This design was run with a modified .lib file in place of the original IHP SG13G2 PDK's. Gate delays, capacitances and power were changed (see the excerpt below), so these are not the results of the original IHP SG13G2. The PDK's .lef, .gds and wire RC files are unchanged.

## src/rtl/onn_pkg.sv

```systemverilog
// Shared types for the oscillatory neural network coupling logic.
// Holds the FSM state enum, default weight width and weight typedef.
package onn_pkg;

  typedef enum logic [1:0] {
    IDLE,
    LOAD,
    RUN
  } onn_state_t;

  localparam int W_WIDTH_DEF = 5;

  typedef logic signed [W_WIDTH_DEF-1:0] coupling_weight_t;

endpackage

```

## src/rtl/onn_weight_bank.sv

```systemverilog
// Coupling weight register file with serial load index.
// Ports: clk, reset, restart, wr_en, w_data -> weights (flat), last_write.
module onn_weight_bank
  import onn_pkg::*;
#(
  parameter int N_IN    = 4,
  parameter int W_WIDTH = W_WIDTH_DEF,
  localparam int IDX_W  = $clog2(N_IN)
) (
  input  logic                      clk,
  input  logic                      reset,
  input  logic                      restart,
  input  logic                      wr_en,
  input  logic [W_WIDTH-1:0]        w_data,
  output logic [N_IN*W_WIDTH-1:0]   weights,
  output logic                      last_write
);

  logic [IDX_W-1:0]   idx;
  logic [W_WIDTH-1:0] bank [N_IN];

  assign last_write = wr_en && (idx == IDX_W'(N_IN - 1));

  for (genvar i = 0; i < N_IN; i++) begin : g_flat
    assign weights[i*W_WIDTH +: W_WIDTH] = bank[i];
  end

  always_ff @(posedge clk) begin
    if (reset) begin
      idx <= '0;
      for (int i = 0; i < N_IN; i++) begin
        bank[i] <= '0;
      end
    end else if (restart) begin
      idx <= '0;
    end else if (wr_en) begin
      bank[idx] <= w_data;
      idx       <= last_write ? '0 : idx + IDX_W'(1);
    end
  end

endmodule

```

## src/rtl/onn_coupling_sum.sv

```systemverilog
// Weighted coupling sum of neighbour oscillators with hysteretic threshold.
// Ports: clk, reset, load_start, w_valid/w_data/w_ready, osc_in -> weights_loaded, sum_out, nin_out.
module onn_coupling_sum
  import onn_pkg::*;
#(
  parameter int N_IN    = 4,
  parameter int W_WIDTH = W_WIDTH_DEF,
  localparam int SUM_W  = W_WIDTH + 1 + $clog2(N_IN)
) (
  input  logic                    clk,
  input  logic                    reset,
  input  logic                    load_start,
  input  logic                    w_valid,
  input  logic [W_WIDTH-1:0]      w_data,
  output logic                    w_ready,
  input  logic [N_IN-1:0]         osc_in,
  output logic                    weights_loaded,
  output logic signed [SUM_W-1:0] sum_out,
  output logic                    nin_out
);

  onn_state_t                  state;
  logic [N_IN*W_WIDTH-1:0]     weights;
  logic                        last_write;
  logic                        wr_en;
  logic [N_IN-1:0]             osc_q;
  logic                        osc_v;
  logic                        sum_v;
  logic signed [SUM_W-1:0]     term [N_IN];
  logic signed [SUM_W-1:0]     sum_d;

  assign w_ready = (state == LOAD);
  // restart wins over a simultaneous word
  assign wr_en   = w_valid && w_ready && !load_start;

  onn_weight_bank #(
    .N_IN    (N_IN),
    .W_WIDTH (W_WIDTH)
  ) u_bank (
    .clk        (clk),
    .reset      (reset),
    .restart    (load_start),
    .wr_en      (wr_en),
    .w_data     (w_data),
    .weights    (weights),
    .last_write (last_write)
  );

  // extend before negating so the most negative weight flips exactly
  for (genvar i = 0; i < N_IN; i++) begin : g_term
    logic signed [W_WIDTH-1:0] w_i;
    assign w_i     = weights[i*W_WIDTH +: W_WIDTH];
    assign term[i] = osc_q[i] ? SUM_W'(w_i) : -SUM_W'(w_i);
  end

  always_comb begin
    sum_d = '0;
    for (int i = 0; i < N_IN; i++) begin
      sum_d = sum_d + term[i];
    end
  end

  always_ff @(posedge clk) begin
    if (reset) begin
      state          <= IDLE;
      weights_loaded <= 1'b0;
      osc_q          <= '0;
      osc_v          <= 1'b0;
      sum_v          <= 1'b0;
      sum_out        <= '0;
      nin_out        <= 1'b0;
    end else begin
      unique case (state)
        IDLE: begin
          if (load_start) state <= LOAD;
        end
        LOAD: begin
          if (last_write) begin
            state          <= RUN;
            weights_loaded <= 1'b1;
          end
        end
        RUN: begin
          if (load_start) begin
            state          <= LOAD;
            weights_loaded <= 1'b0;
          end
        end
        default: state <= IDLE;
      endcase

      // stage valids keep stale data out of sum_out/nin_out on RUN entry
      if (state == RUN) begin
        osc_q <= osc_in;
        osc_v <= 1'b1;
        if (osc_v) begin
          sum_out <= sum_d;
          sum_v   <= 1'b1;
        end
        if (sum_v) begin
          if (sum_out > 0)      nin_out <= 1'b1;
          else if (sum_out < 0) nin_out <= 1'b0;
        end
      end else begin
        osc_v <= 1'b0;
        sum_v <= 1'b0;
      end
    end
  end

endmodule

```

## config.mk

```make
export PLATFORM = ihp-sg13g2
export DESIGN_NAME = onn_coupling_sum
export DESIGN_NICKNAME = d
export VERILOG_FILES = /design/src/rtl/onn_pkg.sv /design/src/rtl/onn_weight_bank.sv /design/src/rtl/onn_coupling_sum.sv
export SDC_FILE = /design/constraint.sdc
export NUM_CORES = 1
export LEC_CHECK = 0
export BUFFER_PORTS_ARGS = -buffer_cell sg13g2_buf_2
export CAP_MARGIN = 20
export CELL_PAD_IN_SITES_DETAIL_PLACEMENT = 1
export CELL_PAD_IN_SITES_GLOBAL_PLACEMENT = 1
export CORE_MARGIN = 25
export CORE_UTILIZATION = 50
export DETAILED_ROUTE_END_ITERATION = 16
export LIB_FILES = /design/modified/sg13g2_stdcell_typ_1p20V_25C.lib
export PLACE_DENSITY = 0.84
export SKIP_LAST_GASP = 1
export SLEW_MARGIN = 20
export SYNTH_ARGS = -nofsm -noshare
export SYNTH_HDL_FRONTEND = slang
export SYNTH_SLANG_ARGS = --single-unit
```

## constraint.sdc

```tcl
create_clock -name clk -period 2.75 [get_ports clk]
set_input_delay 0 -clock clk [delete_from_list [all_inputs] [get_ports clk]]
set_output_delay 0 -clock clk [all_outputs]
set_load 0.02 [all_outputs]
```

## ihp-sg13g2_excerpts/config.mk

```make
# Some lines of ihp-sg13g2/config.mk
# A value set with ?= is a default, which the design's own settings replace.
export DONT_USE_CELLS += \
sg13g2_lgcp_1 \
sg13g2_sighold \
sg13g2_slgcp_1 \
sg13g2_dfrbp_2
export CORE_MARGIN ?= 17.5
export PLACE_DENSITY ?= 0.65
export MIN_ROUTING_LAYER    ?= Metal2
export MAX_ROUTING_LAYER    ?= Metal5
```

## ihp-sg13g2_excerpts/tech.lef

```lef
# Some lines of ihp-sg13g2/lef/sg13g2_tech.lef
LAYER Metal1
  TYPE ROUTING ;
  DIRECTION HORIZONTAL ;
  PITCH 0.42 ;
  WIDTH 0.16 ;
END Metal1
LAYER Metal2
  TYPE ROUTING ;
  DIRECTION VERTICAL ;
  PITCH 0.48 ;
  WIDTH 0.20 ;
END Metal2
LAYER Metal3
  TYPE ROUTING ;
  DIRECTION HORIZONTAL ;
  PITCH 0.42 ;
  WIDTH 0.20 ;
END Metal3
LAYER Metal4
  TYPE ROUTING ;
  DIRECTION VERTICAL ;
  PITCH 0.48 ;
  WIDTH 0.20 ;
END Metal4
LAYER Metal5
  TYPE ROUTING ;
  DIRECTION HORIZONTAL ;
  PITCH 0.42 ;
  WIDTH 0.20 ;
END Metal5
# Some lines of ihp-sg13g2/lef/sg13g2_stdcell.lef
SITE CoreSite
  CLASS CORE ;
  SIZE 0.48 BY 3.78 ;
END CoreSite
```

## ihp-sg13g2_excerpts/setRC.tcl

```tcl
# Some lines of ihp-sg13g2/setRC.tcl
# kohm/um and pF/um, for estimates until the routed wires are extracted.
set_layer_rc -layer Metal2 -resistance 2.53519E-03 -capacitance 1.69121E-04
set_layer_rc -layer Metal3 -resistance 1.54329E-03 -capacitance 1.82832E-04
set_layer_rc -layer Metal4 -resistance 6.31424E-04 -capacitance 1.66454E-04
set_layer_rc -layer Metal5 -resistance 6.84051E-04 -capacitance 8.57431E-05
set_wire_rc -signal -resistance 2.07259E-03 -capacitance 1.73072E-04
set_wire_rc -clock -resistance 2.48603E-03 -capacitance 1.44812E-04
```

## ihp-sg13g2_excerpts/modified/cells.lib

```liberty
/* modified .lib (not the original values) */
/* An excerpt, not the whole library; the values are the modified ones that the flow read. It holds,
   for a selection of cell families, the type with the most instances after synthesis of run 1. It
   also covers part of the worst setup path after synthesis of run 1. Delay tables are given for
   some arcs of that path, cut to the rows and columns near its slews and loads. Where several
   tables fit an arc's edges, the slowest sets its delay; tables that set no delay on this path are
   left out. Further tables are examples, with their first few index points only. Other cells,
   attributes and tables are omitted. */
/* /design/modified/sg13g2_stdcell_typ_1p20V_25C.lib (modified) */
library (sg13g2_stdcell_typ_1p20V_25C) {
  delay_model : table_lookup;
  capacitive_load_unit (1,pf);
  leakage_power_unit : "1pW";
  time_unit : "1ns";
  voltage_unit : "1V";
  nom_voltage : 1.2;
  power_lut_template (POWER_7x7ds1) {
    variable_1 : input_transition_time;
    variable_2 : total_output_net_capacitance;
  }
  lu_table_template (TIMING_DELAY_7x7ds1) {
    variable_1 : input_net_transition;
    variable_2 : total_output_net_capacitance;
  }
  power_lut_template (passive_POWER_7x1ds1) {
    variable_1 : input_transition_time;
  }
  cell (sg13g2_a21oi_1) {
    area : 9.072;
    cell_leakage_power : 108.753;
    pin (Y) {
      direction : "output";
      function : "!((A1*A2)+B1)";
      max_capacitance : 0.3;
    }
    pin (A1) {
      direction : "input";
      capacitance : 0.00304406;
      rise_capacitance : 0.00301578;
      fall_capacitance : 0.00307234;
    }
    pin (A2) {
      direction : "input";
      capacitance : 0.00307998;
      rise_capacitance : 0.00312678;
      fall_capacitance : 0.00303319;
    }
    pin (B1) {
      direction : "input";
      capacitance : 0.00290707;
      rise_capacitance : 0.00297829;
      fall_capacitance : 0.00283587;
    }
  }
  cell (sg13g2_a221oi_1) {
    area : 14.5152;
    pin (Y) {
      direction : "output";
      function : "!((A1*A2)+(B1*B2)+C1)";
      max_capacitance : 0.3;
      timing () {
        related_pin : "B2";
        timing_sense : negative_unate;
        timing_type : combinational;
        when : "(A1 * !A2 * B1 * !C1)";
        cell_rise (TIMING_DELAY_7x7ds1) {
          index_1 ("0.0186, 0.0966");
          index_2 ("0.001, 0.0234");
          values ( \
            "0.0644016, 0.18414", \
            "0.0817602, 0.202554" \
          );
        }
      }
    }
    pin (A1) {
      direction : "input";
      capacitance : 0.00299622;
      rise_capacitance : 0.00297066;
      fall_capacitance : 0.00302177;
    }
    pin (A2) {
      direction : "input";
      capacitance : 0.00303249;
      rise_capacitance : 0.00308127;
      fall_capacitance : 0.00298373;
    }
    pin (B1) {
      direction : "input";
      capacitance : 0.00295378;
      rise_capacitance : 0.00294537;
      fall_capacitance : 0.00296218;
    }
    pin (B2) {
      direction : "input";
      capacitance : 0.0030508;
      rise_capacitance : 0.0031161;
      fall_capacitance : 0.0029855;
    }
    pin (C1) {
      direction : "input";
      capacitance : 0.00288446;
      rise_capacitance : 0.0029627;
      fall_capacitance : 0.00280621;
    }
  }
  cell (sg13g2_and2_1) {
    area : 9.072;
    cell_leakage_power : 125.225;
    pin (X) {
      direction : "output";
      function : "(A*B)";
      max_capacitance : 0.3;
    }
    pin (A) {
      direction : "input";
      capacitance : 0.00244086;
      rise_capacitance : 0.0024426;
      fall_capacitance : 0.00243911;
    }
    pin (B) {
      direction : "input";
      capacitance : 0.00243468;
      rise_capacitance : 0.00248592;
      fall_capacitance : 0.00238343;
    }
  }
  cell (sg13g2_and3_1) {
    area : 12.7008;
    pin (X) {
      direction : "output";
      function : "(A*B*C)";
      max_capacitance : 0.3;
      timing () {
        related_pin : "B";
        timing_sense : positive_unate;
        timing_type : combinational;
        cell_fall (TIMING_DELAY_7x7ds1) {
          index_1 ("0.0186, 0.0966");
          index_2 ("0.001, 0.0234");
          values ( \
            "0.0538393, 0.101106", \
            "0.0840484, 0.132174" \
          );
        }
      }
    }
    pin (A) {
      direction : "input";
      capacitance : 0.00243429;
      rise_capacitance : 0.00242746;
      fall_capacitance : 0.00244112;
    }
    pin (B) {
      direction : "input";
      capacitance : 0.00241383;
      rise_capacitance : 0.00245427;
      fall_capacitance : 0.0023734;
    }
    pin (C) {
      direction : "input";
      capacitance : 0.00242158;
      rise_capacitance : 0.00247355;
      fall_capacitance : 0.00236962;
    }
  }
  cell (sg13g2_buf_1) {
    area : 7.2576;
    cell_leakage_power : 86.0473;
    pin (X) {
      direction : "output";
      function : "A";
      max_capacitance : 0.3;
    }
    pin (A) {
      direction : "input";
      capacitance : 0.00210495;
      rise_capacitance : 0.00213224;
      fall_capacitance : 0.00207767;
    }
  }
  cell (sg13g2_buf_8) {
    area : 23.5872;
    pin (X) {
      direction : "output";
      function : "A";
      max_capacitance : 2.4;
      timing () {
        related_pin : "A";
        timing_sense : positive_unate;
        timing_type : combinational;
        cell_fall (TIMING_DELAY_7x7ds1) {
          index_1 ("0.0186, 0.0966, 0.174");
          index_2 ("0.001, 0.1872");
          values ( \
            "0.0416069, 0.0848654", \
            "0.0661307, 0.110188", \
            "0.0824584, 0.127944" \
          );
        }
      }
    }
    pin (A) {
      direction : "input";
      capacitance : 0.00796618;
      rise_capacitance : 0.00809923;
      fall_capacitance : 0.00783313;
    }
  }
  cell (sg13g2_dfrbpq_1) {
    area : 48.9888;
    cell_leakage_power : 413.518;
    pin (Q) {
      direction : "output";
      function : "IQ";
      max_capacitance : 0.3;
      timing () {
        related_pin : "CLK";
        timing_sense : non_unate;
        timing_type : rising_edge;
        cell_fall (TIMING_DELAY_7x7ds1) {
          index_1 ("0.0186, 0.0966");
          index_2 ("0.001, 0.0234");
          values ( \
            "0.123428, 0.167294", \
            "0.153515, 0.197482" \
          );
        }
      }
    }
    pin (CLK) {
      direction : "input";
      capacitance : 0.00265889;
      rise_capacitance : 0.00285058;
      fall_capacitance : 0.00243526;
      internal_power () {
        rise_power (passive_POWER_7x1ds1) {
          index_1 ("0.0186, 0.0966, 0.174");
          values ( \
            "0.0167911, 0.016204, 0.0162441" \
          );
        }
      }
    }
    pin (D) {
      direction : "input";
      capacitance : 0.00136284;
      rise_capacitance : 0.00135315;
      fall_capacitance : 0.00137253;
    }
    pin (RESET_B) {
      direction : "input";
      capacitance : 0.00488319;
      rise_capacitance : 0.00489273;
      fall_capacitance : 0.00487524;
    }
    ff (IQ,IQN) {
      clear : "RESET_B'";
      clocked_on : "CLK";
      next_state : "D";
    }
  }
  cell (sg13g2_inv_1) {
    area : 5.4432;
    cell_leakage_power : 51.0326;
    pin (Y) {
      direction : "output";
      function : "!(A)";
      max_capacitance : 0.3;
      timing () {
        related_pin : "A";
        timing_sense : negative_unate;
        timing_type : combinational;
        cell_rise (TIMING_DELAY_7x7ds1) {
          index_1 ("0.0186, 0.0966");
          index_2 ("0.001, 0.0234, 0.039");
          values ( \
            "0.0162461, 0.0670686, 0.101228", \
            "0.0314684, 0.100629, 0.13615" \
          );
        }
      }
    }
    pin (A) {
      direction : "input";
      capacitance : 0.00306817;
      rise_capacitance : 0.00312354;
      fall_capacitance : 0.00301281;
    }
  }
  cell (sg13g2_nand2_1) {
    area : 7.2576;
    cell_leakage_power : 56.0595;
    pin (Y) {
      direction : "output";
      function : "!(A*B)";
      max_capacitance : 0.3;
    }
    pin (A) {
      direction : "input";
      capacitance : 0.00207787;
      rise_capacitance : 0.0021079;
      fall_capacitance : 0.00204784;
    }
    pin (B) {
      direction : "input";
      capacitance : 0.00214425;
      rise_capacitance : 0.00222914;
      fall_capacitance : 0.00205934;
    }
  }
  cell (sg13g2_nand4_1) {
    area : 10.8864;
    pin (Y) {
      direction : "output";
      function : "!(A*B*C*D)";
      max_capacitance : 0.3;
      timing () {
        related_pin : "D";
        timing_sense : negative_unate;
        timing_type : combinational;
        cell_fall (TIMING_DELAY_7x7ds1) {
          index_1 ("0.0186, 0.0966, 0.174");
          index_2 ("0.001, 0.0234");
          values ( \
            "0.066365, 0.208712", \
            "0.0870352, 0.231988", \
            "0.1012, 0.250749" \
          );
        }
      }
    }
    pin (A) {
      direction : "input";
      capacitance : 0.00206714;
      rise_capacitance : 0.00208978;
      fall_capacitance : 0.0020445;
    }
    pin (B) {
      direction : "input";
      capacitance : 0.00216744;
      rise_capacitance : 0.00223703;
      fall_capacitance : 0.00209786;
    }
    pin (C) {
      direction : "input";
      capacitance : 0.00218093;
      rise_capacitance : 0.00225966;
      fall_capacitance : 0.0021022;
    }
    pin (D) {
      direction : "input";
      capacitance : 0.00215952;
      rise_capacitance : 0.00224731;
      fall_capacitance : 0.00207174;
    }
  }
  cell (sg13g2_nor2_1) {
    area : 7.2576;
    cell_leakage_power : 107.801;
    pin (Y) {
      direction : "output";
      function : "!(A+B)";
      max_capacitance : 0.3;
    }
    pin (A) {
      direction : "input";
      capacitance : 0.00228051;
      rise_capacitance : 0.00225914;
      fall_capacitance : 0.00230189;
    }
    pin (B) {
      direction : "input";
      capacitance : 0.00218929;
      rise_capacitance : 0.00224458;
      fall_capacitance : 0.00213401;
    }
  }
  cell (sg13g2_nor4_2) {
    area : 21.7728;
    pin (Y) {
      direction : "output";
      function : "!(A+B+C+D)";
      max_capacitance : 0.6;
      timing () {
        related_pin : "C";
        timing_sense : negative_unate;
        timing_type : combinational;
        cell_fall (TIMING_DELAY_7x7ds1) {
          index_1 ("0.0186, 0.0966");
          index_2 ("0.001, 0.0468, 0.078");
          values ( \
            "0.0220385, 0.0642684, 0.092048", \
            "0.045119, 0.101941, 0.131631" \
          );
        }
      }
    }
    pin (A) {
      direction : "input";
      capacitance : 0.00431916;
      rise_capacitance : 0.00426926;
      fall_capacitance : 0.00436905;
    }
    pin (B) {
      direction : "input";
      capacitance : 0.00428787;
      rise_capacitance : 0.00427486;
      fall_capacitance : 0.00430088;
    }
    pin (C) {
      direction : "input";
      capacitance : 0.00425404;
      rise_capacitance : 0.00427511;
      fall_capacitance : 0.00423298;
    }
    pin (D) {
      direction : "input";
      capacitance : 0.00415048;
      rise_capacitance : 0.00428901;
      fall_capacitance : 0.00401194;
    }
  }
  cell (sg13g2_o21ai_1) {
    area : 9.072;
    cell_leakage_power : 172.23;
    pin (Y) {
      direction : "output";
      function : "!((A1+A2)*B1)";
      max_capacitance : 0.3;
      timing () {
        related_pin : "A1";
        timing_sense : negative_unate;
        timing_type : combinational;
        cell_rise (TIMING_DELAY_7x7ds1) {
          index_1 ("0.0186, 0.0966");
          index_2 ("0.001, 0.0234");
          values ( \
            "0.0367628, 0.122995", \
            "0.0524416, 0.140818" \
          );
        }
      }
      internal_power () {
        related_pin : "B1";
        rise_power (POWER_7x7ds1) {
          index_1 ("0.0186, 0.0966, 0.174");
          index_2 ("0.001, 0.0234, 0.039");
          values ( \
            "0.0027273, 0.00355435, 0.00354208", \
            "0.00248032, 0.00317425, 0.00323701", \
            "0.0027191, 0.0029413, 0.00316088" \
          );
        }
      }
    }
    pin (A1) {
      direction : "input";
      capacitance : 0.00286582;
      rise_capacitance : 0.00294455;
      fall_capacitance : 0.00278708;
    }
    pin (A2) {
      direction : "input";
      capacitance : 0.00283951;
      rise_capacitance : 0.00299841;
      fall_capacitance : 0.00268061;
    }
    pin (B1) {
      direction : "input";
      capacitance : 0.00272819;
      rise_capacitance : 0.00280468;
      fall_capacitance : 0.00265169;
    }
  }
  cell (sg13g2_or3_1) {
    area : 12.7008;
    cell_leakage_power : 154.842;
    pin (X) {
      direction : "output";
      function : "(A+B+C)";
      max_capacitance : 0.3;
      timing () {
        related_pin : "A";
        timing_sense : positive_unate;
        timing_type : combinational;
        cell_fall (TIMING_DELAY_7x7ds1) {
          index_1 ("0.0186, 0.0966");
          index_2 ("0.001, 0.0234");
          values ( \
            "0.079779, 0.124745", \
            "0.0959838, 0.141043" \
          );
        }
      }
    }
    pin (A) {
      direction : "input";
      capacitance : 0.00282771;
      rise_capacitance : 0.00283924;
      fall_capacitance : 0.00281619;
    }
    pin (B) {
      direction : "input";
      capacitance : 0.00275512;
      rise_capacitance : 0.00279517;
      fall_capacitance : 0.00271506;
    }
    pin (C) {
      direction : "input";
      capacitance : 0.00261936;
      rise_capacitance : 0.00272434;
      fall_capacitance : 0.00251439;
    }
  }
  cell (sg13g2_tiehi) {
    area : 7.2576;
    cell_leakage_power : 59.2274;
    pin (L_HI) {
      direction : "output";
      function : "1";
    }
  }
  cell (sg13g2_xnor2_1) {
    area : 14.5152;
    cell_leakage_power : 220.087;
    pin (Y) {
      direction : "output";
      function : "!(A^B)";
      max_capacitance : 0.3;
      timing () {
        related_pin : "A";
        timing_sense : non_unate;
        timing_type : combinational;
        cell_fall (TIMING_DELAY_7x7ds1) {
          index_1 ("0.0186, 0.0966, 0.174, 0.3294");
          index_2 ("0.001, 0.0234");
          values ( \
            "0.0285823, 0.0847859", \
            "0.0455223, 0.106514", \
            "0.0566057, 0.12532", \
            "0.071911, 0.156452" \
          );
        }
      }
      internal_power () {
        related_pin : "B";
        rise_power (POWER_7x7ds1) {
          index_1 ("0.0186, 0.0966");
          index_2 ("0.001, 0.0234, 0.039");
          values ( \
            "0.0105002, 0.0104565, 0.0102183", \
            "0.0100551, 0.0102632, 0.0102126" \
          );
        }
      }
    }
    pin (A) {
      direction : "input";
      capacitance : 0.00466609;
      rise_capacitance : 0.00469363;
      fall_capacitance : 0.00463854;
    }
    pin (B) {
      direction : "input";
      capacitance : 0.0042233;
      rise_capacitance : 0.00424098;
      fall_capacitance : 0.00420562;
    }
  }
}
```

(results with the modified .lib)
# --- Word-level counts from Yosys, hierarchy flattened ---
# Memories as Yosys holds them, arrays and structs flattened.
# Cells that the tools add are included.
op_classes:
  addsub: 8
  order_cmp: 2
  eq_ne: 6
  n_mux: 23
  n_bitwise: 1
  n_reduce_logical: 15
op_table:
  columns: ["op", "n"]
  rows:
  - ["$mux 8", 4]
  - ["$neg 5->8", 4]
  - ["$add 8x8->8", 3]
  - ["$mux 1", 12]
  - ["$gt 8x1->1 const B", 1]
  - ["$lt 8x1->1 const B", 1]
  - ["$mux 2", 4]
  - ["$reduce_and 3->1", 2]
  - ["$reduce_or 2->1", 3]
  - ["$mux 5", 1]
  - ["$reduce_or 5->1", 1]
  - ["$eq 2x2->1 const B", 2]
  - ["$ne 2x1->1 const B", 2]
  - ["$pmux 2 s2", 1]
  - ["$reduce_and 2->1", 2]
  - ["$reduce_bool 2->1", 2]
  - ["$logic_and 1x1->1", 3]
  - ["$add 2x1->2 const B", 1]
  - ["$eq 2x1->1 const B", 1]
  - ["$logic_not 2->1", 1]
  - ["$ne 2x2->1 const B", 1]
  - ["$pmux 1 s2", 1]
  - ["$logic_not 1->1", 1]
  - ["$not 1->1", 1]
totals:
  ff_bits: 20
  ram_bits: 20
  out_inout_bits: 11
  mem_count: 1
memory_table:
  columns: ["name", "depth", "word_bits", "rd", "rd_clocked_by_memory_dff", "wr", "line_no", "source"]
  rows:
  - ["u_bank.bank", 4, 5, 4, 0, 4, "onn_weight_bank.sv:20", "logic [W_WIDTH-1:0] bank [N_IN];"]

# --- Logic depth before layout (Yosys ltp) ---
# Gate-level depths: netlist of run 1.
logic_depth:
  ltp_word: 9
  mapped_depth: 12
  depth_no_buf: 11

# --- Modules after synthesis ---
# Synthesis of run 1 repeated with hierarchy kept, for this count alone.
hier_totals:
  cells_unflattened: 364
  hier_area_um2: 5221.7
by_module_without_submodules:
  columns: ["module", "instances", "cells_per_inst", "area_per_inst_um2"]
  rows:
  - ["onn_coupling_sum", 1, 268, 3336.6]
  - ["onn_weight_bank", 1, 96, 1885.2]

# --- Worst setup path after synthesis of run 1 ---
# OpenSTA, ideal clock, no wires.
synth_timing:
  path_kind: "register to register"
  from: "memory u_bank.bank[2][0] (netlist bit)"
  to: "register sum_out[6]"
  setup_time_ns: 0.096
  t_arrival_ns: 1.048
  required_ns: 2.654
  slack_ns: 1.606
  stages_incl_launch_ff: 13
  path_buffers: 1
  period_less_slack_ns: 1.144
  path_cell_list: "dfrbpq_1 > buf_8 > or3_1 > a221oi_1 > xnor2_1 > xnor2_1 > o21ai_1 > nand2_1 > o21ai_1 > nand4_1 > and3_1 > nor4_2 > nor4_2"
synth_lines:
  columns: ["item", "line_no", "source"]
  rows:
  - ["start: declaration", "onn_weight_bank.sv:20", null]
  - ["end signal: assignment", "onn_coupling_sum.sv:97", "sum_out <= sum_d;"]
  - ["end: declaration", "onn_coupling_sum.sv:18", "output logic signed [SUM_W-1:0] sum_out,"]

# --- Final worst setup path of run 1 ---
layout_timing:
  from: "register osc_q[2]"
  to: "register sum_out[6]"
layout_via:
  elab_chain_cells: 3
layout_lines:
  columns: ["item", "line_no", "source"]
  rows:
  - ["start: declaration", "onn_coupling_sum.sv:26", "logic [N_IN-1:0] osc_q;"]
  - ["start signal: assignment", "onn_coupling_sum.sv:94", "osc_q <= osc_in;"]
  - ["$mux 8", "onn_coupling_sum.sv:53", "assign term[i] = osc_q[i] ? SUM_W'(w_i) : -SUM_W'(w_i);"]
  - ["$add 8x8->8 (2 in a row)", "onn_coupling_sum.sv:59", "sum_d = sum_d + term[i];"]
# No other way between the ends.
# A chain may end at the register's enable or synchronous reset.

# --- The excerpt's cells in the synthesized netlist of run 1 ---
synth_cell_usage:
  columns: ["cell", "n", "total_area_um2"]
  rows:
  - ["dfrbpq_1", 40, 1959.6]
  - ["nand2_1", 39, 283.0]
  - ["xnor2_1", 37, 537.1]
  - ["o21ai_1", 32, 290.3]
  - ["nor2_1", 31, 225.0]
  - ["a21oi_1", 25, 226.8]
  - ["inv_1", 23, 125.2]
  - ["and2_1", 9, 81.6]
  - ["a221oi_1", 7, 101.6]
  - ["or3_1", 7, 88.9]
  - ["buf_1", 7, 50.8]
  - ["nand4_1", 4, 43.5]
  - ["buf_8", 2, 47.2]
  - ["nor4_2", 2, 43.5]
  - ["and3_1", 1, 12.7]
  - ["tiehi", 1, 7.3]
  - ["other types (14)", 82, 826.9]
  - ["total", 349, 4951.0]

# --- Worst setup path after synthesis of run 1, arc by arc ---
# OpenSTA, ideal clock, no wires.
synth_launch:
  path_kind: "register to register"
  launch_clock_arrival_ns: 0.0000
synth_arcs:
  columns: ["cell", "pins", "edge_in_out", "input_transition_ns", "load_pF", "arc_delay_ns"]
  rows:
  - ["dfrbpq_1", "CLK->Q", "rise->fall", 0.0000, 0.0078, 0.1296]
  - ["buf_8", "A->X", "fall->fall", 0.0273, 0.0256, 0.0501]
  - ["or3_1", "A->X", "fall->fall", 0.0168, 0.0051, 0.0877]
  - ["a221oi_1", "B2->Y", "fall->rise", 0.0244, 0.0098, 0.1128]
  - ["xnor2_1", "A->Y", "rise->fall", 0.1142, 0.0042, 0.0570]
  - ["xnor2_1", "B->Y", "fall->fall", 0.0315, 0.0126, 0.0736]
  - ["o21ai_1", "A1->Y", "fall->rise", 0.0557, 0.0084, 0.0729]
  - ["nand2_1", "B->Y", "rise->fall", 0.0671, 0.0123, 0.0809]
  - ["o21ai_1", "A1->Y", "fall->rise", 0.0671, 0.0022, 0.0514]
  - ["nand4_1", "D->Y", "rise->fall", 0.0347, 0.0065, 0.1059]
  - ["and3_1", "B->X", "fall->fall", 0.0906, 0.0069, 0.0944]
  - ["nor4_2", "C->Y", "fall->rise", 0.0284, 0.0043, 0.0913]
  - ["nor4_2", "C->Y", "rise->fall", 0.0795, 0.0014, 0.0405]
synth_capture:
  t_arrival_ns: 1.0481
  required_ns: 2.6542
  slack_ns: 1.6061

(results with the modified .lib)
==> results.toml, run 1 <==
[outcome]
status = "finished clean"

[cells_and_area]
fillers = 667
finish.utilization_pct = 61.8
area_growth_pct = 16.6
insertedDiodeCount = 0
fin_nets = 453
drive_above_1_share_pct = 8.68
layout.cells.non_filler = 438

[global_routing]
grt_pass1_vias = 2643
grt.overflow.total = 0
grt_use_total_pct = 6.39
antenna_found_initial = 0
grt_first_pass_wirelength_mm = 16.3
grt_max_degree = 9

[clock_tree]
clkTransAtPathRegs_ns = 0.03
clk_latency_ns = 0.14
post-cts-setup-buffers = 0
cts_made_buffers = 9
cts_tree = "done"
cts_hold_buf = 11
cts_root_buf = "buf_4"
cts.sinks = 40
cts_buffer_depth = 2
h-tree-depth = 3
postCtsResizedCells = 0

[placement]
io_buffer_count = 23
dp.cells = 418
place_hpwl_mm = 7.89
place_congestion = 0.480

[floorplanning]
die_w_microns = 150
die-area_sq_mm = 0.0224
num_rows = 25
core-area_sq_mm = 0.00934
initial_core_util_pct = 53.0
die_y_microns = 150
boundaryPins = 24
taps = 0

[sta]
slew_headroom_pct = 87.2
rsz0062_at_grt = "no"
finalSetupTns_ns = 0
period_needed_ns = 1.29
whs_ns = 0.0352
final.period_utilization_pct = 46.8
finalClockSkew_ns = 0.00225
worst_slew_pin_slew_ns = 0.321
drv_fanout = 0
max_freq_ghz = 0.777
final_max_slew_viol_count = 0
setup_violations = 0
hold_violations = 0

[drt]
drtAntennaViolNets = 0
postRouteWirelength_mm = 9.79
first_iter_violations = 180
routedLengthmetal2_mm = 5.87
routedWlPerCell_microns = 22.4
dr_wl_metal3_mm = 3.77
wl_metal4_microns = 154
via_per_inst = 5.64
via_count = 2471
drc = 0
drtPass1Iterations = 4

[yosys]
syn_inst = 349
synthesis.area_sq_mm = 0.00495
synth-main-ff-cell = "dfrbpq_1"
ys_warn_count = 1
synth-seq-cells = 40
ys_types = 30
yosysSeqAreaShare_pct = 39.6
avgSynthCellArea_sq_um = 14.2

[worst_setup_path]
path_class = "flip-flop to flip-flop"
path_max_fanout = 5
r2r-start = "osc_q[2]$_SDFFE_PP0P_"
cp.arrival_ns = 1.33
cp-start-kind = "flip-flop"
worstSetupEndpointType = "flip-flop"
startpoint = "osc_q[2]$_SDFFE_PP0P_"
critPathRequiredTime_ns = 2.80

[pwr]
total_power_uw = 1610
p_leak_uw = 0.202
irDropWorstVdd_v = 0.00305
powerDensity_mw_per_mm2 = 280

[worst_hold_path]
hold_start = "w_valid"
hp-class = "primary input to flip-flop"

[flow_run]
cap_violations = 0
==> area by class of cell <==
cell class	count	area [sq um]	share of cell area, %
Tie cell	40	290	5.03
Sequential cell	40	1960	34.0
Clock buffer	9	131	2.26
Inverter	23	125	2.17
Multi-Input combinational cell	276	2760	47.8
Timing Repair Buffer	50	504	8.74
==> critical path: stages, from the launching register on <==
cell and delay, ns:
dfrbpq_1 0.17, buf_1 0.09, nor2_1 0.04, a221oi_1 0.12, xnor2_1 0.07, xnor2_1 0.07, o21ai_1 0.08, nand2_1 0.09
o21ai_1 0.06, nand4_1 0.13, and3_1 0.11, nor4_2 0.10, nor4_2 0.05
==> path summary, 6_finish.rpt <==
kind,end,slack (ns),cells after the start
max,sum_out[6]$_SDFFE_PP0P_,1.46,12
min,u_bank.idx[0]$_SDFFE_PP0P_,0.04,4
max reg2reg,sum_out[6]$_SDFFE_PP0P_,1.46,12
min reg2reg,weights_loaded$_SDFFE_PP0P_,0.22,2
==> cell usage after synthesis (7+ instances only) <==
| master | instances | area [sq um] |
|---|---|---|
| or3_1 | 7 | 88.9 |
| a221oi_1 | 7 | 102 |
| inv_1 | 23 | 125 |
| nand2b_1 | 15 | 136 |
| buf_1 | 7 | 50.8 |
| nor2_1 | 31 | 225 |
| o21ai_1 | 32 | 290 |
| nand2_1 | 39 | 283 |
| a22oi_1 | 13 | 141 |
| and2_1 | 9 | 81.6 |
| nor2b_1 | 14 | 127 |
| dfrbpq_1 | 40 | 1960 |
| xnor2_1 | 37 | 537 |
| a21oi_1 | 25 | 227 |
| nor3_1 | 16 | 145 |
==> layout by cell type (no fill, tap or decap), types with 2 or more instances in the layout <==
cell	n
buf_4	9
xnor2_1	37
nand4_1	4
nor2_1	31
or3_1	7
dfrbpq_1	40
buf_2	23
inv_1	23
nor2b_1	14
nand2_1	39
or2_1	4
dlygate4sd3_1	11
o21ai_1	32
nand2b_1	15
a22oi_1	13
buf_1	16
nor3_1	16
xor2_1	5
a21o_1	4
and2_1	9
tiehi	40
a221oi_1	7
nor4_2	2
a21oi_1	25
nand3_1	5
==> per-stage QoR <==
step	setup WS, ns	area, sq um
after floorplan	1.61	5230
after global placement	1.53	5460
after detailed placement	1.45	5460
after CTS	1.44	5770
after global routing	1.30	5770
final	1.46	5770
==> sequential cells by signal, summed over array words and instances (netlist names) <==
signal,cells
osc_q,4
sum_v,1
osc_v,1
u_bank.idx,2
u_bank.bank,20
sum_out,8
weights_loaded,1
state,2
nin_out,1
==> where the power goes <==
part / switching, uW / total, uW / internal [uW]
sequential: 1.62 / 1210 / 1200
combinational: 38.5 / 86.9 / 48.3
clock: 126 / 321 / 195
total: 166 / 1610 / 1450
==> cells by family after synthesis <==
group | Yosys count | synth area share, %
and+or+nand+nor | 152 | 26.8
AOI/OAI and AO/OA | 82 | 16.7
xor gates and xnor gates | 42 | 12.3
DFF | 40 | 39.6
buffers and inverters | 32 | 4.51
other | 1 | 0.147
==> routing by layer <==
metal | vias up | part of all wire [%] | global-route usage (%)
Metal5 | - | 0 | 0
Metal4 | 0 | 1.6 | 0
Metal3 | 31 | 38 | 8.59
Metal1 | 1348 | - | -
Metal2 | 1092 | 60 | 18.1
Power figures use the tool's default switching activity.
==> run 2, diff against run 1 <==
--- a/config.mk
+++ b/config.mk
@@ -10,10 +10,10 @@
 export CELL_PAD_IN_SITES_DETAIL_PLACEMENT = 1
 export CELL_PAD_IN_SITES_GLOBAL_PLACEMENT = 1
 export CORE_MARGIN = 25
-export CORE_UTILIZATION = 50
+export CORE_UTILIZATION = 47
 export DETAILED_ROUTE_END_ITERATION = 16
 export LIB_FILES = /design/modified/sg13g2_stdcell_typ_1p20V_25C.lib
-export PLACE_DENSITY = 0.84
+export PLACE_DENSITY = 0.79
 export SKIP_LAST_GASP = 1
 export SLEW_MARGIN = 20
 export SYNTH_ARGS = -nofsm -noshare
==> constraint.sdc (replaced) <==
create_clock -name clk -period 1.2 [get_ports clk]
set_input_delay 0 -clock clk [delete_from_list [all_inputs] [get_ports clk]]
set_output_delay 0 -clock clk [all_outputs]
set_load 0.02 [all_outputs]
(results with the modified .lib)
==> run 2 against run 1 <==
  * Maximum frequency is 7.3% higher
  * Final cell count is 6.6% higher
  * Global-route usage is 0.25 points lower
  * Total power is 130% higher
  * Routed wire length is 5.7% higher
  * Die area is 4.2% higher
  * Sequential power is 130% higher
  * Clock-buffer cell count stayed put
  * Clock power is 130% higher
  * Worst hold slack worse by 0.011 ns
  * Critical path type unchanged
  * Critical endpoint unchanged
==> results.toml, run 2 (synthesized netlist as in run 1, its figures left out) <==
[outcome]
status = "finished clean"

[clock_tree]
cts_made_buffers = 9
cts.sinks = 40
h-tree-depth = 3
cts_tree = "done"
cts_root_buf = "buf_4"
clk_latency_ns = 0.14
cts_buffer_depth = 2
clkTransAtPathRegs_ns = 0.03

[sta]
rsz0062_at_grt = "yes"
final_max_slew_viol_count = 0
finalClockSkew_ns = 0.00543
final.period_utilization_pct = 99.9
slew_headroom_pct = 89.3
setup_violations = 0
hold_violations = 0
drv_fanout = 0
worst_slew_pin_slew_ns = 0.269
period_needed_ns = 1.20
max_freq_ghz = 0.834

[global_routing]
grt_use_total_pct = 6.14
grt_first_pass_wirelength_mm = 16.4
antenna_found_initial = 0
grt_pass1_vias = 2666
grt.overflow.total = 0
grt_max_degree = 9

[flow_run]
cap_violations = 0

[pwr]
p_sw_uw = 391
switching_share_pct = 10.5
irDropWorstVdd_v = 0.00519
powerDensity_mw_per_mm2 = 613
power.share.combinational_pct = 5.4
p_leak_uw = 0.219
clkPwrFrac_pct = 20.1
intPower_uw = 3320
total_power_uw = 3710
seqPwrFrac_pct = 74.5

[drt]
drtPass1Iterations = 4
via_count = 2611
first_iter_violations = 145
routedWlPerCell_microns = 22.2
drtAntennaViolNets = 0
via_per_inst = 5.59
postRouteWirelength_mm = 10.4
drc = 0

[cells_and_area]
final_common_cell = "buf_1"
insertedDiodeCount = 0
layout.cells.non_filler = 467
final_area_sq_mm = 0.00605
reg_top3 = "u_bank.bank: 20 flops, sum_out: 8 flops, osc_q: 4 flops"
finish.utilization_pct = 60.5
largest_register_ffs = 20
area_growth_pct = 22.2
fin_nets = 482
drive_above_1_share_pct = 12.4
final_cell_mix = "buf_1 (42), tiehi (40), nand2_1 (37), xnor2_1 (37), dfrbpq_1 (34)"
regMostFlops = "u_bank.bank"

[placement]
place_congestion = 0.461
io_buffer_count = 23
place_hpwl_mm = 7.77
dp.cells = 427
dpl_cell_area_sq_mm = 0.00553

[worst_hold_path]
hp-class = "primary input to flip-flop"

[floorplanning]
num_rows = 26
core-area_sq_mm = 0.0100
die_y_microns = 153
die-area_sq_mm = 0.0233
die_w_microns = 153
initial_core_util_pct = 49.5
boundaryPins = 24
taps = 0

[worst_setup_path]
cp-start-kind = "flip-flop"
path_max_fanout = 4
cp.arrival_ns = 1.25
worstSetupEndpointType = "flip-flop"
critPathRequiredTime_ns = 1.25
path_class = "flip-flop to flip-flop"
-- run 2: layout make-up --
| class | count | area [sq um] |
|---|---|---|
| inverters | 23 | 125 |
| multi-input cells | 276 | 2810 |
| clock buffers | 9 | 131 |
| tie cells | 40 | 290 |
| flip-flops and latches | 40 | 1970 |
| fillers | 730 | 3950 |
| repair buffers | 79 | 726 |
-- run 2: repair_timing --
action / CTS / global route
setup buffers: 5 / 16
hold buffers: 11 / 0
pin swaps: 4 / 27
hold endpoints to repair: 27 / 0
setup endpoints to repair: 2 / 10
resized for setup: 3 / 16
-- run 2: metrics by stage --
step,worst slack (ns),hold WS (ns),setup TNS [ns]
2_1_floorplan,0.0561,0.0454,0
3_3_place_gp,0.0283,0.113,0
3_5_place_dp,-0.0471,0.119,-0.0505
4_1_cts,0.000693,0.0188,0
5_1_grt,-0.0887,0.0116,-0.208
6_report,0.000800,0.0244,0
-- run 2: worst paths after layout --
| check | start | endpoint | slack [ns] | depth (start not counted) |
|---|---|---|---|---|
| setup / recovery | u_bank.bank[2][1]$_SDFFCE_PN0P_ | sum_out[6]$_SDFFE_PP0P_ | 0.0008 | 11 |
| hold / removal | reset | u_bank.bank[0][4]$_SDFFCE_PN0P_ | 0.02 | 3 |
| setup reg to reg | u_bank.bank[2][1]$_SDFFCE_PN0P_ | sum_out[6]$_SDFFE_PP0P_ | 0.0008 | 11 |
| hold reg to reg | sum_out[7]$_SDFFE_PP0P_ | nin_out$_SDFFE_PP0P_ | 0.22 | 1 |
-- run 2: critical path: stages, from the launching register on --
cell and delay, ns:
dfrbpq_1 0.16, or3_1 0.11, a221oi_1 0.13, xnor2_1 0.07
xnor2_1 0.07, o21ai_1 0.11, nand2_2 0.06, o21ai_1 0.05
nand4_1 0.13, and3_1 0.10, nor4_2 0.07, nor4_2 0.04
-- run 2: power by group through the flow --
stage	clock, uW	combinational (uW)	sequential [uW]
after global placement	0	156	2790
after floorplan	0	111	2790
after CTS	766	190	2760
final	746	201	2770
after detailed placement	0	159	2790
after global routing	826	221	2760
-- run 2: per-layer routing --
| metal | up-vias | GRT usage (%) | wire length [microns] |
|---|---|---|---|
| Metal1 | 1411 | - | - |
| Metal2 | 1147 | 17.2 | 6160 |
| Metal3 | 53 | 8.33 | 3890 |
| Metal4 | 0 | 0.0961 | 302 |
| Metal5 | - | 0 | 0 |
==> run 3, diff against run 2 <==
--- a/config.mk
+++ b/config.mk
@@ -5,10 +5,12 @@
 export SDC_FILE = /design/constraint.sdc
 export NUM_CORES = 1
 export LEC_CHECK = 0
+export ABC_CLOCK_PERIOD_IN_PS = 1200
 export BUFFER_PORTS_ARGS = -buffer_cell sg13g2_buf_2
 export CAP_MARGIN = 20
 export CELL_PAD_IN_SITES_DETAIL_PLACEMENT = 1
 export CELL_PAD_IN_SITES_GLOBAL_PLACEMENT = 1
+export CORE_ASPECT_RATIO = 1.1
 export CORE_MARGIN = 25
 export CORE_UTILIZATION = 47
 export DETAILED_ROUTE_END_ITERATION = 16
(results with the modified .lib)
==> run 3 against run 2 <==
  * Final cell count down 2.1%
  * Via count shrank 1.1%
  * Flip-flop and latch count did not move
  * Worst hold slack improved by 0.0085 ns
  * Combinational power decreased by 3%
==> results.toml, run 3 (synthesized netlist as in run 1, its figures left out) <==
[worst_setup_path]
critPathRequiredTime_ns = 1.23
path_class = "flip-flop to flip-flop"
path_max_fanout = 5
cp-start-kind = "flip-flop"
worstSetupEndpointType = "flip-flop"
cp_common_cell = "xnor2_1"
cp_slowest_cell = "dfrbpq_2"
max_stage_delay_ns = 0.15
cp.arrival_ns = 1.21
worstPathCellList = "or3_1 -> a221oi_1 -> xnor2_1 -> xnor2_1 -> buf_1 -> xor2_1 -> xnor2_1 -> a21o_2 -> nand4_1 -> buf_1 -> nand3_1 -> a21oi_1 -> nor4_2"

[drt]
drc = 0
wl_metal4_microns = 215
drtPass1Iterations = 4
via_count = 2581
postRouteWirelength_mm = 9.93
dr_wl_metal3_mm = 3.73
via_per_inst = 5.65
drtAntennaViolNets = 0
routedWlPerCell_microns = 21.7
routedLengthmetal2_mm = 5.98
first_iter_violations = 170

[global_routing]
antenna_found_initial = 0
grt_max_degree = 9
grt_first_pass_wirelength_mm = 16.3
grt_pass1_vias = 2689
grt_use_total_pct = 6.18
grt.overflow.total = 0

[sta]
finalSetupTns_ns = 0
worst_slew_pin_slew_ns = 0.280
drv_fanout = 0
hold_violations = 0
worst_slack_ns = 0.0186
setup_violations = 0
slew_headroom_pct = 88.8
finalClockSkew_ns = 0.00325
rsz0062_at_grt = "yes"
period_needed_ns = 1.18
final_max_slew_viol_count = 0
max_freq_ghz = 0.846
final.period_utilization_pct = 98.5

[cells_and_area]
fillers = 734
drive_above_1_share_pct = 10.3
multi_input_area_sq_mm = 0.00278
layout.cells.non_filler = 457
reg_top3 = "u_bank.bank: 20 flops, sum_out: 8 flops, osc_q: 4 flops"
register_area_sq_mm = 0.00197
fin_nets = 472
final_common_cell = "tiehi"
largest_register_ffs = 20
insertedDiodeCount = 0
final_area_sq_mm = 0.00593
final_cell_mix = "tiehi (40), nand2_1 (38), xnor2_1 (37)"
area_growth_pct = 19.8
regMostFlops = "u_bank.bank"

[clock_tree]
cts_tree = "done"
clk_latency_ns = 0.14
cts_made_buffers = 9
cts.sinks = 40
cts_root_buf = "buf_4"
cts_buffer_depth = 2
h-tree-depth = 3
clkTransAtPathRegs_ns = 0.03

[placement]
place_hpwl_mm = 7.91
io_buffer_count = 23
dp.cells = 427
place_congestion = 0.478
dp_slack_ns = -0.0423
dpl_cell_area_sq_mm = 0.00553

[flow_run]
cap_violations = 0

[worst_hold_path]
hp-class = "primary input to flip-flop"

[pwr]
clkPwrFrac_pct = 20.0
switching_share_pct = 10.3
power.share.combinational_pct = 5.3
p_leak_uw = 0.249
irDropWorstVdd_v = 0.00633
p_sw_uw = 381
powerDensity_mw_per_mm2 = 624
total_power_uw = 3700
intPower_uw = 3320
seqPwrFrac_pct = 74.7

[floorplanning]
die_w_microns = 148
num_rows = 28
die-area_sq_mm = 0.0233
initial_core_util_pct = 48.2
core-area_sq_mm = 0.0103
boundaryPins = 24
taps = 0
die_y_microns = 158

[outcome]
status = "finished clean"
==> run 3: changes by cell type in the layout (fill, tap and decap cells not counted), sizes merged <==
cell,delta
dlygate4sd3,-1
buf,-9
==> run 3: worst paths after layout <==
path | from | end | slack, ns | cells past startpoint
worst max-delay path | u_bank.bank[3][2]$_DFFE_PP_ | sum_out[6]$_SDFFE_PP0P_ | 0.02 | 13
worst min-delay path | w_valid | u_bank.idx[0]$_SDFFE_PP0P_ | 0.03 | 4
worst max register to register | u_bank.bank[3][2]$_DFFE_PP_ | sum_out[6]$_SDFFE_PP0P_ | 0.02 | 13
worst min register to register | sum_out[7]$_SDFFE_PP0P_ | nin_out$_SDFFE_PP0P_ | 0.22 | 1
==> run 3: per-layer routing <==
metal	vias up	share of wire, %	track usage (%)
Metal5	-	0.040	0
Metal4	3	2.2	0
Metal3	47	38	8.51
Metal2	1140	60	17.4
Metal1	1391	-	-
==> run 3: cell type report <==
cell class / instances / area share (%)
Inverter: 23 / 2.11
Multi-Input combinational cell: 276 / 46.9
Sequential cell: 40 / 33.2
Clock buffer: 9 / 2.20
Timing Repair Buffer: 69 / 10.7
Tie cell: 40 / 4.90
==> run 3: repair_timing <==
item	CTS	global route
gates resized for setup	2	6
hold endpoints to repair	24	0
cloned	0	0
hold buffers	10	0
pin swaps	3	12
endpoints found under the setup margin	2	4
setup buffers	3	8
==> run 3: through the flow <==
step | hold slack (ns) | utilization [%]
CTS | 0.0250 | 57.0
finish | 0.0329 | 57.8
floorplan | 0.0454 | -
detailed placement | 0.118 | 53.9
global placement | 0.114 | 53.9
global route | 0.0286 | 57.8
==> run 3: power by group through the flow <==
stage / clock, uW / sequential (uW) / combinational, uW
CTS: 760 / 2760 / 192
detailed placement: 0 / 2790 / 161
global placement: 0 / 2790 / 157
floorplan: 0 / 2790 / 111
global route: 815 / 2760 / 217
finish: 739 / 2770 / 195
==> run 3: worst max-delay path: cells and delay by family (launching register included) <==
family                    cells  cell delay, ns
and+or+nand+nor               4            0.29
xor gates and xnor gates      4            0.28
AOI/OAI and AO/OA             3            0.21
DFF                           1            0.15
buffers and inverters         2            0.13
